File: src/rtl/fetch_unit.sv
// fetch_unit: instruction fetch stage with PC, single-outstanding imem handshake, skid-buffered output and redirect flush
// Ports:
//   clk, reset                     clock, async active-high reset
//   imem_req/addr/gnt/rvalid/rdata instruction memory request/grant/response
//   instr, instr_pc, instr_valid   registered instruction to decoder
//   stall                          decoder back-pressure, holds the output
//   redirect, redirect_pc          restart fetch at a new PC, flushing wrong-path words
module fetch_unit #(
    parameter logic [31:0] RESET_PC = 32'h0000_0000
) (
    input  logic        clk,
    input  logic        reset,
    output logic        imem_req,
    output logic [31:0] imem_addr,
    input  logic        imem_gnt,
    input  logic        imem_rvalid,
    input  logic [31:0] imem_rdata,
    output logic [31:0] instr,
    output logic [31:0] instr_pc,
    output logic        instr_valid,
    input  logic        stall,
    input  logic        redirect,
    input  logic [31:0] redirect_pc
);
    typedef enum logic [1:0] {IDLE, ISSUE, WAIT, DROP} state_t;
    state_t      r_state, w_next;
    logic [31:0] r_pc, r_req_pc, r_skid_data, r_skid_pc;
    logic        r_skid_valid;
    logic        w_gnt, w_rsp, w_free, w_load_skid;
    logic [31:0] w_redirect_pc;
    assign imem_req      = r_state == ISSUE && !r_skid_valid;
    assign imem_addr     = r_pc;
    assign w_gnt         = imem_req && imem_gnt;
    assign w_rsp         = r_state == WAIT && imem_rvalid;
    assign w_free        = !instr_valid || !stall;
    // a response lands in the skid buffer only when the output register cannot take it
    assign w_load_skid   = w_rsp && (r_skid_valid || !w_free);
    assign w_redirect_pc = redirect_pc & 32'hFFFF_FFFC;
    // a redirect while a response is still owed parks in DROP to swallow it
    always_comb begin
        w_next = r_state;
        case (r_state)
            IDLE:    w_next = ISSUE;
            ISSUE:   w_next = w_gnt ? (redirect ? DROP : WAIT) : ISSUE;
            WAIT:    w_next = imem_rvalid ? ISSUE : (redirect ? DROP : WAIT);
            DROP:    w_next = imem_rvalid ? ISSUE : DROP;
            default: w_next = IDLE;
        endcase
    end
    always_ff @(posedge clk or posedge reset) begin
        if (reset) begin
            r_state  <= IDLE;
            r_pc     <= RESET_PC;
            r_req_pc <= RESET_PC;
        end else begin
            r_state <= w_next;
            if (w_gnt) r_req_pc <= r_pc;
            r_pc <= redirect ? w_redirect_pc : (w_gnt ? r_pc + 32'd4 : r_pc);
        end
    end
    always_ff @(posedge clk or posedge reset) begin
        if (reset) begin
            instr        <= 32'h0000_0013;
            instr_pc     <= 32'h0;
            instr_valid  <= 1'b0;
            r_skid_valid <= 1'b0;
            r_skid_data  <= 32'h0;
            r_skid_pc    <= 32'h0;
        end else if (redirect) begin
            instr_valid  <= 1'b0;
            r_skid_valid <= 1'b0;
        end else begin
            if (w_free) begin
                instr_valid <= r_skid_valid || w_rsp;
                if (r_skid_valid) begin
                    instr    <= r_skid_data;
                    instr_pc <= r_skid_pc;
                end else if (w_rsp) begin
                    instr    <= imem_rdata;
                    instr_pc <= r_req_pc;
                end
            end
            if (w_load_skid) begin
                r_skid_data <= imem_rdata;
                r_skid_pc   <= r_req_pc;
            end
            r_skid_valid <= w_load_skid || (r_skid_valid && !w_free);
        end
    end
endmodule

File: config.mk
export PLATFORM = asap7
export DESIGN_NAME = fetch_unit
export DESIGN_NICKNAME = d
export VERILOG_FILES = /design/src/rtl/fetch_unit.sv
export SDC_FILE = /design/constraint.sdc
export NUM_CORES = 1
export LEC_CHECK = 0
export BUFFER_PORTS_ARGS = -buffer_cell BUFx2_ASAP7_75t_R
export CORE_UTILIZATION = 30
export CORNER = WC
export CTS_CLUSTER_DIAMETER = 10
export DETAILED_ROUTE_END_ITERATION = 10
export GPL_TIMING_DRIVEN = 0
export PLACE_DENSITY = 0.55
export RECOVER_POWER = 50
export SETUP_SLACK_MARGIN = 10.0
export SLEW_MARGIN = 10
export SYNTH_ARGS = -nofsm -noshare
export SYNTH_HDL_FRONTEND = slang
export SYNTH_SLANG_ARGS = --single-unit
File: constraint.sdc
# times in ps, capacitances in fF
create_clock -name clk -period 3050 [get_ports clk]
set_clock_uncertainty 5 [all_clocks]
set_input_delay 152.5 -clock clk [delete_from_list [all_inputs] [get_ports clk]]
set_output_delay 152.5 -clock clk [all_outputs]
set_load 2 [all_outputs]
After elaboration in Yosys (flattened, before gate mapping)
Cells that the tools add are included.

operators by class
  add/sub/neg operators = 1
  bitwise logic cells = 1
  eq/ne operators = 3
  reduce and logical (&&, ||, !) cells = 19
  muxes and demuxes = 14

operators by type and width
  kind                     number
  $mux W32                 6
  $add A32 B3 Y32 const B  1
  $pmux W2 S4              1
  $mux W2                  3
  $reduce_bool A2 Y1       3
  $logic_and A1 B1 Y1      5
  $eq A2 B2 Y1 const B     2
  $logic_not A1 Y1         4
  $logic_or A1 B1 Y1       4
  $mux W1                  4
  $reduce_and A3 Y1        1
  $eq A2 B1 Y1 const B     1
  $logic_not A2 Y1         1
  $reduce_and A2 Y1        1
  $not A1 Y1               1

word-level totals
  word-level logic and storage cells = 47
  bits of input ports = 70
  output and inout port bits = 98
  register bits = 196

Longest topological paths before layout
Gate-level depths: netlist of run 1.

  word-level depth = 7
  gate-level depth with buffers = 7
  gate-level depth less buffers = 4

Least setup slack after synthesis of run 1
Ideal clock, no wire load.

  path kind = register to register
  start point = register r_pc[18], in the netlist imem_addr[18]
  end point = register r_pc[28], in the netlist imem_addr[28]
  cell stages (with the launch flop) = 6
  required time = 3034.4 ps
  path buffers = 1
  arrival time = 469.5 ps
  clock period less this slack = 485.1 ps
  setup slack = 2564.9 ps
  setup time = 10.6 ps
  cell sequence = DFFASRHQNx1 -> OR5x2 -> OR5x1 -> OR5x1 -> OA211x2 -> BUFx6f

on the way
  word-level cells in the longest chain between the ends = 3

ends and longest elaborated chain
  element                 RTL line  text
  from (decl)             27        logic [31:0] r_pc, r_req_pc, r_skid_data, r_skid_pc;
  from (signal assigned)  58        r_pc <= redirect ? w_redirect_pc : (w_gnt ? r_pc + 32'd4 : r_pc);
  $add A32 B3 Y32         58
  $mux W32 (2 in series)  58

No other way between the ends. The select of a mux whose other input is x is not followed.
A chain may end at the register's enable or synchronous reset.

Final worst setup path of run 1
  start point = register r_skid_valid
  end point = output imem_req

on the way
  word-level cells in the longest chain between the ends = 2

ends and longest elaborated chain
  element                 RTL line  text
  from (decl)             28        logic r_skid_valid;
  from (signal assigned)  87        r_skid_valid <= w_load_skid || (r_skid_valid && !w_free);
  $logic_not A1 Y1        31        assign imem_req = r_state == ISSUE && !r_skid_valid;
  $logic_and A1 B1 Y1     31
  to (decl)               13        output logic imem_req,

No other way between the ends.

==> impl_metrics.tcl, run 1 <==
set metrics [dict create \
    status "completed" \
    timing.rr.start "r_skid_valid$_DFF_PP0_" \
    die-area_um2 580 \
    timing.slew.headroom_pct 31.3 \
    vias_per_cell 6.71 \
    drt_pass1_iterations 4 \
    wl_m4_um 293 \
    drcViolationCount 0 \
    fin_nets 1483 \
    io_buffers 161 \
    die_h_um 24.1 \
    ys_warn_count 1 \
    synth_cell_types 33 \
    m2_length_mm 1.51 \
    routed.top_layer "M5" \
    drtIter0Drc 269 \
    gp_congestion 0.539 \
    multiInputGateArea_um2 62.4 \
    tightest_slew_ps 220 \
    m3_wirelength_mm 1.78 \
    cts_tree "built" \
    slew_viol_final 0 \
    p_leak_nw 1740 \
    async_flop_share_pct 100 \
    end_kind "output port" \
    hold_end "imem_addr[21]$_DFFE_PP0P_" \
    finalHoldViolations 0 \
    synthTopCellsByCount "DFFASRHQNx1 (188), INVx1 (140), AND2x2 (96)" \
    start_kind "register" \
    finalNonFillerCells 1588 \
    seq_area_um2 71.3 \
    min-delay-start "redirect_pc[21]" \
    numPlacedInstances 1556 \
    ctsHoldBuffers 0 \
    wl_per_cell_um 2.33 \
    coreArea_um2 482 \
    num-fill-cells 2460 \
    path_clk_slew_ps 21 \
    gr-total-overflow 0 \
    cp.arrival_ps 420 \
    synthCells 1036 \
    clock_sinks 188 \
    yosysSeqAreaShare_pct 48.7 \
    synth_area_leaders "DFFASRHQNx1 (49%), OAI21x1 (6.0%), AND2x2 (5.7%), BUFx2 (4.2%), INVx1 (4.2%)" \
    critical_path_peak_fanout 10 \
    die_x_um 24.1 \
    worstHoldPathType "input port to register" \
    rrSetupSlack_ps 2523 \
    post-cts-setup-buffers 0 \
    avgSynthCellArea_um2 0.141 \
    vdd.ir_drop.worst_mv 0.592 \
    cap_violations 0 \
    synth_top_area_share_pct 48.7 \
    rows 81 \
    cts_buffers 17 \
    clockRootBuffer "BUFx8" \
    post-place-ws_ps 2469 \
    wirelength_mm 3.70 \
    grt_pass1_wl_mm 5.66 \
    vias 10700 \
    synth_seq_cells 188 \
    track_usage_pct 7.84 \
    cp.required_ps 2893 \
    grt_pass1_vias 9756 \
    yosys.area.top_type "DFFASRHQNx1" \
    drive_gt1_share_pct 33.2 \
    r2r_cells 7 \
    totalPowerFinal_uw 199 \
    hold_depth 2 \
    h-tree-depth 4 \
    antennaDiodeCount 0 \
    synth_most_common_cell "DFFASRHQNx1" \
    fin_crit_ps 578 \
    ctsResizeCount 0 \
    ant_nets 0 \
    fin_ws_ps 2472 \
    clock_path_buffers 2 \
    synth_area_um2 146 \
    synthFlopType "DFFASRHQNx1" \
    critPathKind "register to output port" \
    start_util_pct 30.4 \
    rsz0062_at_grt "no" \
    setup_violations 0 \
    grt_max_degree 32 \
    max_freq_mhz 1730 \
    p_per_area_mw_per_mm2 1110 \
    post-route-period-util_pct 18.9 \
    post-dp-hpwl_mm 2.83 \
    pin_count 168 \
    clk_latency_ps 122 \
    rr_endpoint "instr[17]$_DFFE_PP0P_" \
    areaGrowthSynthToFinish_pct 22.2 \
    tns_ps 0 \
]
## state kept, by name, summed over array words and instances, names as in the netlist
signal	cells
r_skid_pc	30
r_state	2
r_req_pc	30
imem_addr	30
r_skid_data	32
r_skid_valid	1
instr_valid	1
instr	32
instr_pc	30
## layout make-up
cell class	count	area share (%)
timing repair buffer	168	6.85
tie	192	4.70
tap	162	2.64
multi-input combinational	619	34.9
buffer	87	3.60
clock buffer	18	3.01
inverter	140	3.43
clock inverter	14	1.00
sequential	188	39.9
## where the power goes
| part | internal (mW) | switching, mW | total [mW] | leakage [nW] |
|---|---|---|---|---|
| Sequential | 0.0712 | 0.0124 | 0.0841 | 483 |
| Combinational | 0.0283 | 0.0281 | 0.0575 | 1110 |
| Clock | 0.0318 | 0.0255 | 0.0574 | 141 |
## cells by family after synthesis
kind of cell    share of synthesized area, %
buf+inv                                 8.59
simple gates                            23.1
xor+xnor                               0.548
compound gates                          19.0
flops                                   48.7
other cells                           0.0598
## layout by cell type, fill, tap and decap left out, types with 39 or more instances in the layout
| master | count |
|---|---|
| BUFx2 | 253 |
| DFFASRHQNx1 | 188 |
| TIEHIx1 | 188 |
| INVx1 | 140 |
| AND2x2 | 96 |
| OAI21x1 | 75 |
| OR3x1 | 66 |
| OA21x2 | 55 |
| OR4x1 | 49 |
| AND3x1 | 49 |
| AO21x1 | 45 |
| AOI21x1 | 43 |
| NAND2x1 | 39 |
## layer usage
| metal | track usage [%] | up-vias |
|---|---|---|
| M1 | - | 4029 |
| M2 | 18.7 | 6019 |
| M3 | 15.2 | 498 |
| M4 | 2.55 | 104 |
| M5 | 2.16 | 0 |
| M6 | 0 | 0 |
| M7 | 0 | - |
## worst max-delay path by stage
| stage | from | to | slack, ps | cells past startpoint |
|---|---|---|---|---|
| final | r_skid_valid$_DFF_PP0_ | imem_req | 2472 | 4 |
| after global routing | r_skid_valid$_DFF_PP0_ | imem_req | 2455 | 4 |
| after CTS | r_skid_valid$_DFF_PP0_ | imem_req | 2469 | 4 |
| after detailed placement | redirect | r_skid_pc[6]$_DFFE_PP0P_ | 2469 | 7 |
| after global placement | reset | instr[0]$_DFFE_PP1P_ | 1336 | 2 |
| after floorplan | reset | instr[0]$_DFFE_PP1P_ | 1746 | 1 |
## metrics by stage
| step | hold slack [ps] | cell area (µm²) | util [%] |
|---|---|---|---|
| after floorplan | 73.9 | 155 | - |
| after global placement | 76.0 | 171 | 35.5 |
| after detailed placement | 76.8 | 173 | 36.0 |
| after CTS | 36.7 | 180 | 37.5 |
| after global routing | 50.4 | 179 | 37.1 |
| final | 59.1 | 179 | 37.1 |
## critical path, stage by stage, from the launching register on
cell         delay [ps]
DFFASRHQNx1         115
BUFx2                65
AND2x2               48
AND2x2               34
BUFx2                34
(Power assumes the default switching activity.)
==> inputs of run 2 (changes only) <==
- PLACE_DENSITY: 0.55 -> 0.57
- clock period: 3050 -> 480 ps (I/O delays scaled with it)
==> run 2 against run 1 <==
The flow now finishes with violations (slew limit); sequential power grew to 6.3 times the previous value; flip-flop and latch count stayed put; combinational power grew to 6.7 times the previous value; critical path depth is 2 higher; cell count is 11% higher; global-route usage is 0.24 points higher; via count is 7.7% higher; register-to-register slack worse by 2500 ps; routed wire length is 2.6% higher; clock power grew to 6.6 times the previous value; non-clock buffer count is 182 higher; critical endpoint is now imem_addr[25]$_DFFE_PP0P_; highest routed layer unchanged.
==> impl_metrics.tcl, run 2 (synthesis gave the netlist of run 1 again) <==
set metrics [dict create \
    status "finished with violations" \
    violations "slew limit" \
    rsz0062_at_grt "yes" \
    die-area_um2 580 \
    rows 81 \
    areaGrowthSynthToFinish_pct 31.7 \
    drcViolationCount 0 \
    clk_latency_ps 121 \
    critical-path-slowest-cell "DFFASRHQNx1" \
    cp.required_ps 582 \
    pin_count 168 \
    routed.top_layer "M5" \
    critPathKind "register to register" \
    io_buffers 161 \
    die_x_um 24.1 \
    drive_gt1_share_pct 41.1 \
    worstHoldPathType "input port to register" \
    drtIter0Drc 233 \
    vdd.ir_drop.worst_mv 4.85 \
    post-place-ws_ps -41.6 \
    fin_ws_ps 15.3 \
    antennaDiodeCount 0 \
    die_h_um 24.1 \
    h-tree-depth 4 \
    wirelength_mm 3.80 \
    gp_congestion 0.537 \
    setup_violations 0 \
    path_clk_slew_ps 20 \
    m2_length_mm 1.52 \
    clockRootBuffer "BUFx8" \
    max_freq_mhz 2150 \
    critical_path_peak_fanout 10 \
    p_leak_nw 1950 \
    p_per_area_mw_per_mm2 6720 \
    timing.slew.headroom_pct -31.0 \
    cpLargestDelayFamily "simple AND/OR/NAND/NOR gates" \
    final_cell_mix "BUFx2 (417), DFFASRHQNx1 (188), TIEHIx1 (188), INVx1 (138), AND2x2 (96)" \
    slew_viol_final 117 \
    wl_per_cell_um 2.15 \
    layout_commonest_cell "BUFx2" \
    cpMostUsedCell "OR4x1" \
    post-dp-hpwl_mm 2.76 \
    biggestRegsByFlops "instr x32, r_skid_data x32" \
    wl_m4_um 295 \
    finalNonFillerCells 1769 \
    tightest_slew_ps 419 \
    grt_max_degree 75 \
    gr-total-overflow 0 \
    cts_buffers 17 \
    cp.arrival_ps 566 \
    max_stage_delay_ps 100 \
    cap_violations 0 \
    finalHoldViolations 0 \
    start_kind "register" \
    track_usage_pct 8.08 \
    fin_nets 1665 \
    crit_buf_inv 2 \
    m3_wirelength_mm 1.89 \
    ant_nets 0 \
    numPlacedInstances 1551 \
    end_kind "register" \
    start_util_pct 30.4 \
    grt_pass1_wl_mm 5.89 \
    clock_path_buffers 2 \
    vias_per_cell 6.48 \
    clock_sinks 188 \
    drt_pass1_iterations 4 \
    coreArea_um2 482 \
    fin_crit_ps 465 \
    cts_tree "built" \
    vias 11500 \
    grt_pass1_vias 10600 \
    totalPowerFinal_mw 1.30 \
    post-route-period-util_pct 96.8 \
    path_cells "OR4x2 -> OR4x1 -> BUFx6f -> OR4x1 -> OA211x2 -> BUFx2" \
]
[run 2: final cells by class]
type | instances | area (µm²)
Buffer | 87 | 6.85
Clock buffer | 23 | 6.44
Clock inverter | 8 | 0.656
Fill cell | 2451 | 289
Inverter | 140 | 6.28
Multi-Input combinational cell | 619 | 62.5
Sequential cell | 188 | 71.3
Tap cell | 162 | 4.72
Tie cell | 192 | 8.40
Timing Repair Buffer | 350 | 25.6
[run 2: final timing paths]
check	slack, ps	cells past startpoint	to	startpoint
max	15	6	imem_addr[25]$_DFFE_PP0P_	imem_addr[4]$_DFFE_PP0P_
min	6	4	r_state[0]$_DFF_PP0_	imem_rvalid
max reg2reg	15	6	imem_addr[25]$_DFFE_PP0P_	imem_addr[4]$_DFFE_PP0P_
min reg2reg	76	1	r_skid_data[21]$_DFFE_PP0P_	r_skid_data[21]$_DFFE_PP0P_
max in group asynchronous	47	7	r_skid_pc[3]$_DFFE_PP0P_	reset
min in group asynchronous	111	6	instr[27]$_DFFE_PP0P_	reset
[run 2: metrics by stage]
stage / TNS (ps) / utilization [%] / hold slack (ps) / area (µm²)
2_1_floorplan: -1.59 / - / 24.7 / 155
3_3_place_gp: -2624 / 35.5 / 56.9 / 171
3_5_place_dp: -2609 / 35.7 / 55.7 / 172
4_1_cts: 0 / 40.0 / 0.0565 / 193
5_1_grt: 0 / 40.0 / 0.537 / 193
6_report: 0 / 40.0 / 5.67 / 193
[run 2: tightest hold or removal path, stage by stage]
cell    delay (ps)
BUFx2           19
BUFx2           29
OR3x1           25
AO21x1          26
[run 2: layer usage]
metal	global-route usage, %	up-vias
M1	-	4392
M2	18.6	6398
M3	16.3	574
M4	2.47	107
M5	2.14	0
M6	0	0
M7	0	-
[run 2: repair_timing]
| item | CTS | global route |
|---|---|---|
| pin swaps | 3 | 4 |
| endpoints found under the setup margin | 138 | 47 |
| setup buffers | 20 | 6 |
| hold buffers | 157 | 4 |
| hold endpoints to repair | 201 | 4 |
[run 2: where the power goes]
group	internal (mW)	switching, mW
Clock	0.229	0.150
Sequential	0.453	0.0748
Combinational	0.197	0.189
Total	0.880	0.414
==> inputs of run 3 (changes only) <==
- PLACE_DENSITY: 0.57 -> 0.55
- REMOVE_ABC_BUFFERS: unset -> 1
- TNS_END_PERCENT: unset -> 1
- clock period: 480 -> 435 ps (I/O delays scaled with it)
==> run 3 against run 2 <==
The flow finishes with violations (setup timing); register-to-register slack worse by 73 ps; non-clock buffer count grew 4; combinational power rose by 12%; global-route usage increased by 0.33 points; flip-flop and latch count is the same; routed wire length rose by 3.9%; hold slack better by 3.5 ps; critical path depth grew 2; cell area increased by 4.5%; highest routed layer unchanged.
==> impl_metrics.tcl, run 3 (synthesis gave the netlist of run 1 again) <==
set metrics [dict create \
    end_kind "register" \
    p_leak_nw 2320 \
    vdd.ir_drop.worst_mv 4.60 \
    drtIter0Drc 216 \
    die-area_um2 580 \
    final_cell_mix "BUFx2 (367), DFFASRHQNx1 (188), TIEHIx1 (188), INVx1 (137), AND2x2 (95)" \
    grt_pass1_wl_mm 6.11 \
    post-dp-hpwl_mm 2.71 \
    p_per_area_mw_per_mm2 7130 \
    h-tree-depth 4 \
    clockRootBuffer "BUFx8" \
    pin_count 168 \
    clk_latency_ps 119 \
    final_cell_area_um2 201 \
    fin_crit_ps 493 \
    tightest_slew_ps 242 \
    post-route-period-util_pct 113 \
    rsz0062_at_grt "yes" \
    start_util_pct 30.4 \
    gp_congestion 0.528 \
    layout_commonest_cell "BUFx2" \
    ant_nets 0 \
    setup_violations 107 \
    cts_buffers 17 \
    cap_violations 0 \
    grt_max_degree 39 \
    critPathKind "register to register" \
    critical_path_peak_fanout 6 \
    grt_pass1_vias 11200 \
    clock_sinks 188 \
    worstHoldPathType "input port to register" \
    status "finished with violations" \
    cts_tree "built" \
    violations "setup timing" \
    biggestRegsByFlops "instr x32, r_skid_data x32" \
    place_area_um2 175 \
    vias_per_cell 6.67 \
    fin_nets 1669 \
    cp.arrival_ps 591 \
    fin_ws_ps -58.0 \
    path_clk_slew_ps 21 \
    wirelength_mm 3.94 \
    antennaDiodeCount 0 \
    gr-total-overflow 0 \
    clock_path_buffers 2 \
    coreArea_um2 482 \
    slew_viol_final 0 \
    die_x_um 24.1 \
    timing.slew.headroom_pct 24.4 \
    die_h_um 24.1 \
    track_usage_pct 8.41 \
    totalPowerFinal_mw 1.44 \
    rows 81 \
    cp.required_ps 533 \
    drcViolationCount 0 \
    finalHoldViolations 0 \
    start_kind "register" \
    areaGrowthSynthToFinish_pct 37.7 \
    vias 11800 \
    io_buffers 161 \
    drt_pass1_iterations 3 \
    max_freq_mhz 2030 \
    wl_per_cell_um 2.23 \
    drive_gt1_share_pct 41.5 \
]
run 3: cell count changes in the layout (fill, tap and decap cells not counted), sizes merged:
| cell | change |
|---|---|
| BUF | +7 |
| INV | -4 |
run 3: area by class of cell:
class / instances / area (µm²)
Fill cell: 2415 / 280
Sequential cell: 188 / 71.3
Multi-Input combinational cell: 619 / 62.7
Timing Repair Buffer: 441 / 41.0
Tie cell: 192 / 8.40
Clock buffer: 26 / 6.71
Inverter: 140 / 6.30
Tap cell: 162 / 4.72
Clock inverter: 4 / 0.335
run 3: final timing paths:
path | slack, ps | startpoint | end | depth (start not counted)
min in group asynchronous | 56 | reset | instr[9]$_DFFE_PP0P_ | 6
max in group asynchronous | 38 | reset | instr_pc[20]$_DFFE_PP0P_ | 8
setup / recovery | -58 | imem_addr[4]$_DFFE_PP0P_ | imem_addr[23]$_DFFE_PP0P_ | 8
setup reg to reg | -58 | imem_addr[4]$_DFFE_PP0P_ | imem_addr[23]$_DFFE_PP0P_ | 8
hold reg to reg | 76 | r_skid_data[21]$_DFFE_PP0P_ | r_skid_data[21]$_DFFE_PP0P_ | 1
hold / removal | 9 | redirect_pc[16] | imem_addr[16]$_DFFE_PP0P_ | 5
run 3: through the flow:
| step | hold WS (ps) | utilization (%) | TNS (ps) | cells | worst slack, ps |
|---|---|---|---|---|---|
| 2_1_floorplan | 18.0 | - | -195514 | 1139 | -808 |
| 3_3_place_gp | 55.5 | 34.2 | -345484 | 1462 | -1429 |
| 3_5_place_dp | 51.4 | 36.2 | -31765 | 1521 | -275 |
| 4_1_cts | 0.113 | 41.9 | -2196 | 1765 | -55.9 |
| 5_1_grt | 0.652 | 41.8 | -3706 | 1772 | -60.3 |
| 6_report | 9.15 | 41.8 | -2475 | 1772 | -58.0 |
run 3: per-layer routing:
layer	GRT usage, %	wire, µm	part of all wire [%]
M7	0	0	0
M6	0	0	0
M5	2.49	116	2.9
M4	2.83	316	8.0
M3	16.7	1930	49
M2	19.2	1580	40
run 3: critical path: stages, from the launching register on:
cell,delay [ps]
DFFASRHQNx1,99
OR4x2,82
OR4x1,68
BUFx6f,36
BUFx12f,25
BUFx12f,25
BUFx12f,25
OR4x1,56
OA211x2,55
run 3: timing repair:
item                                    4_1_cts  5_1_grt
pin swaps                                    31       16
gates resized for setup                      79       12
gates cloned                                  1        0
setup buffers                                36        4
hold buffers                                177        1
endpoints found under the setup margin      188      173
hold endpoints to repair                    182        1
run 3: power by group:
group,total (mW),switching [mW],internal [mW],leakage [nW]
Clock,0.419,0.163,0.256,148
Sequential,0.582,0.0814,0.500,483
Combinational,0.435,0.204,0.229,1690
Total,1.44,0.449,0.985,2320
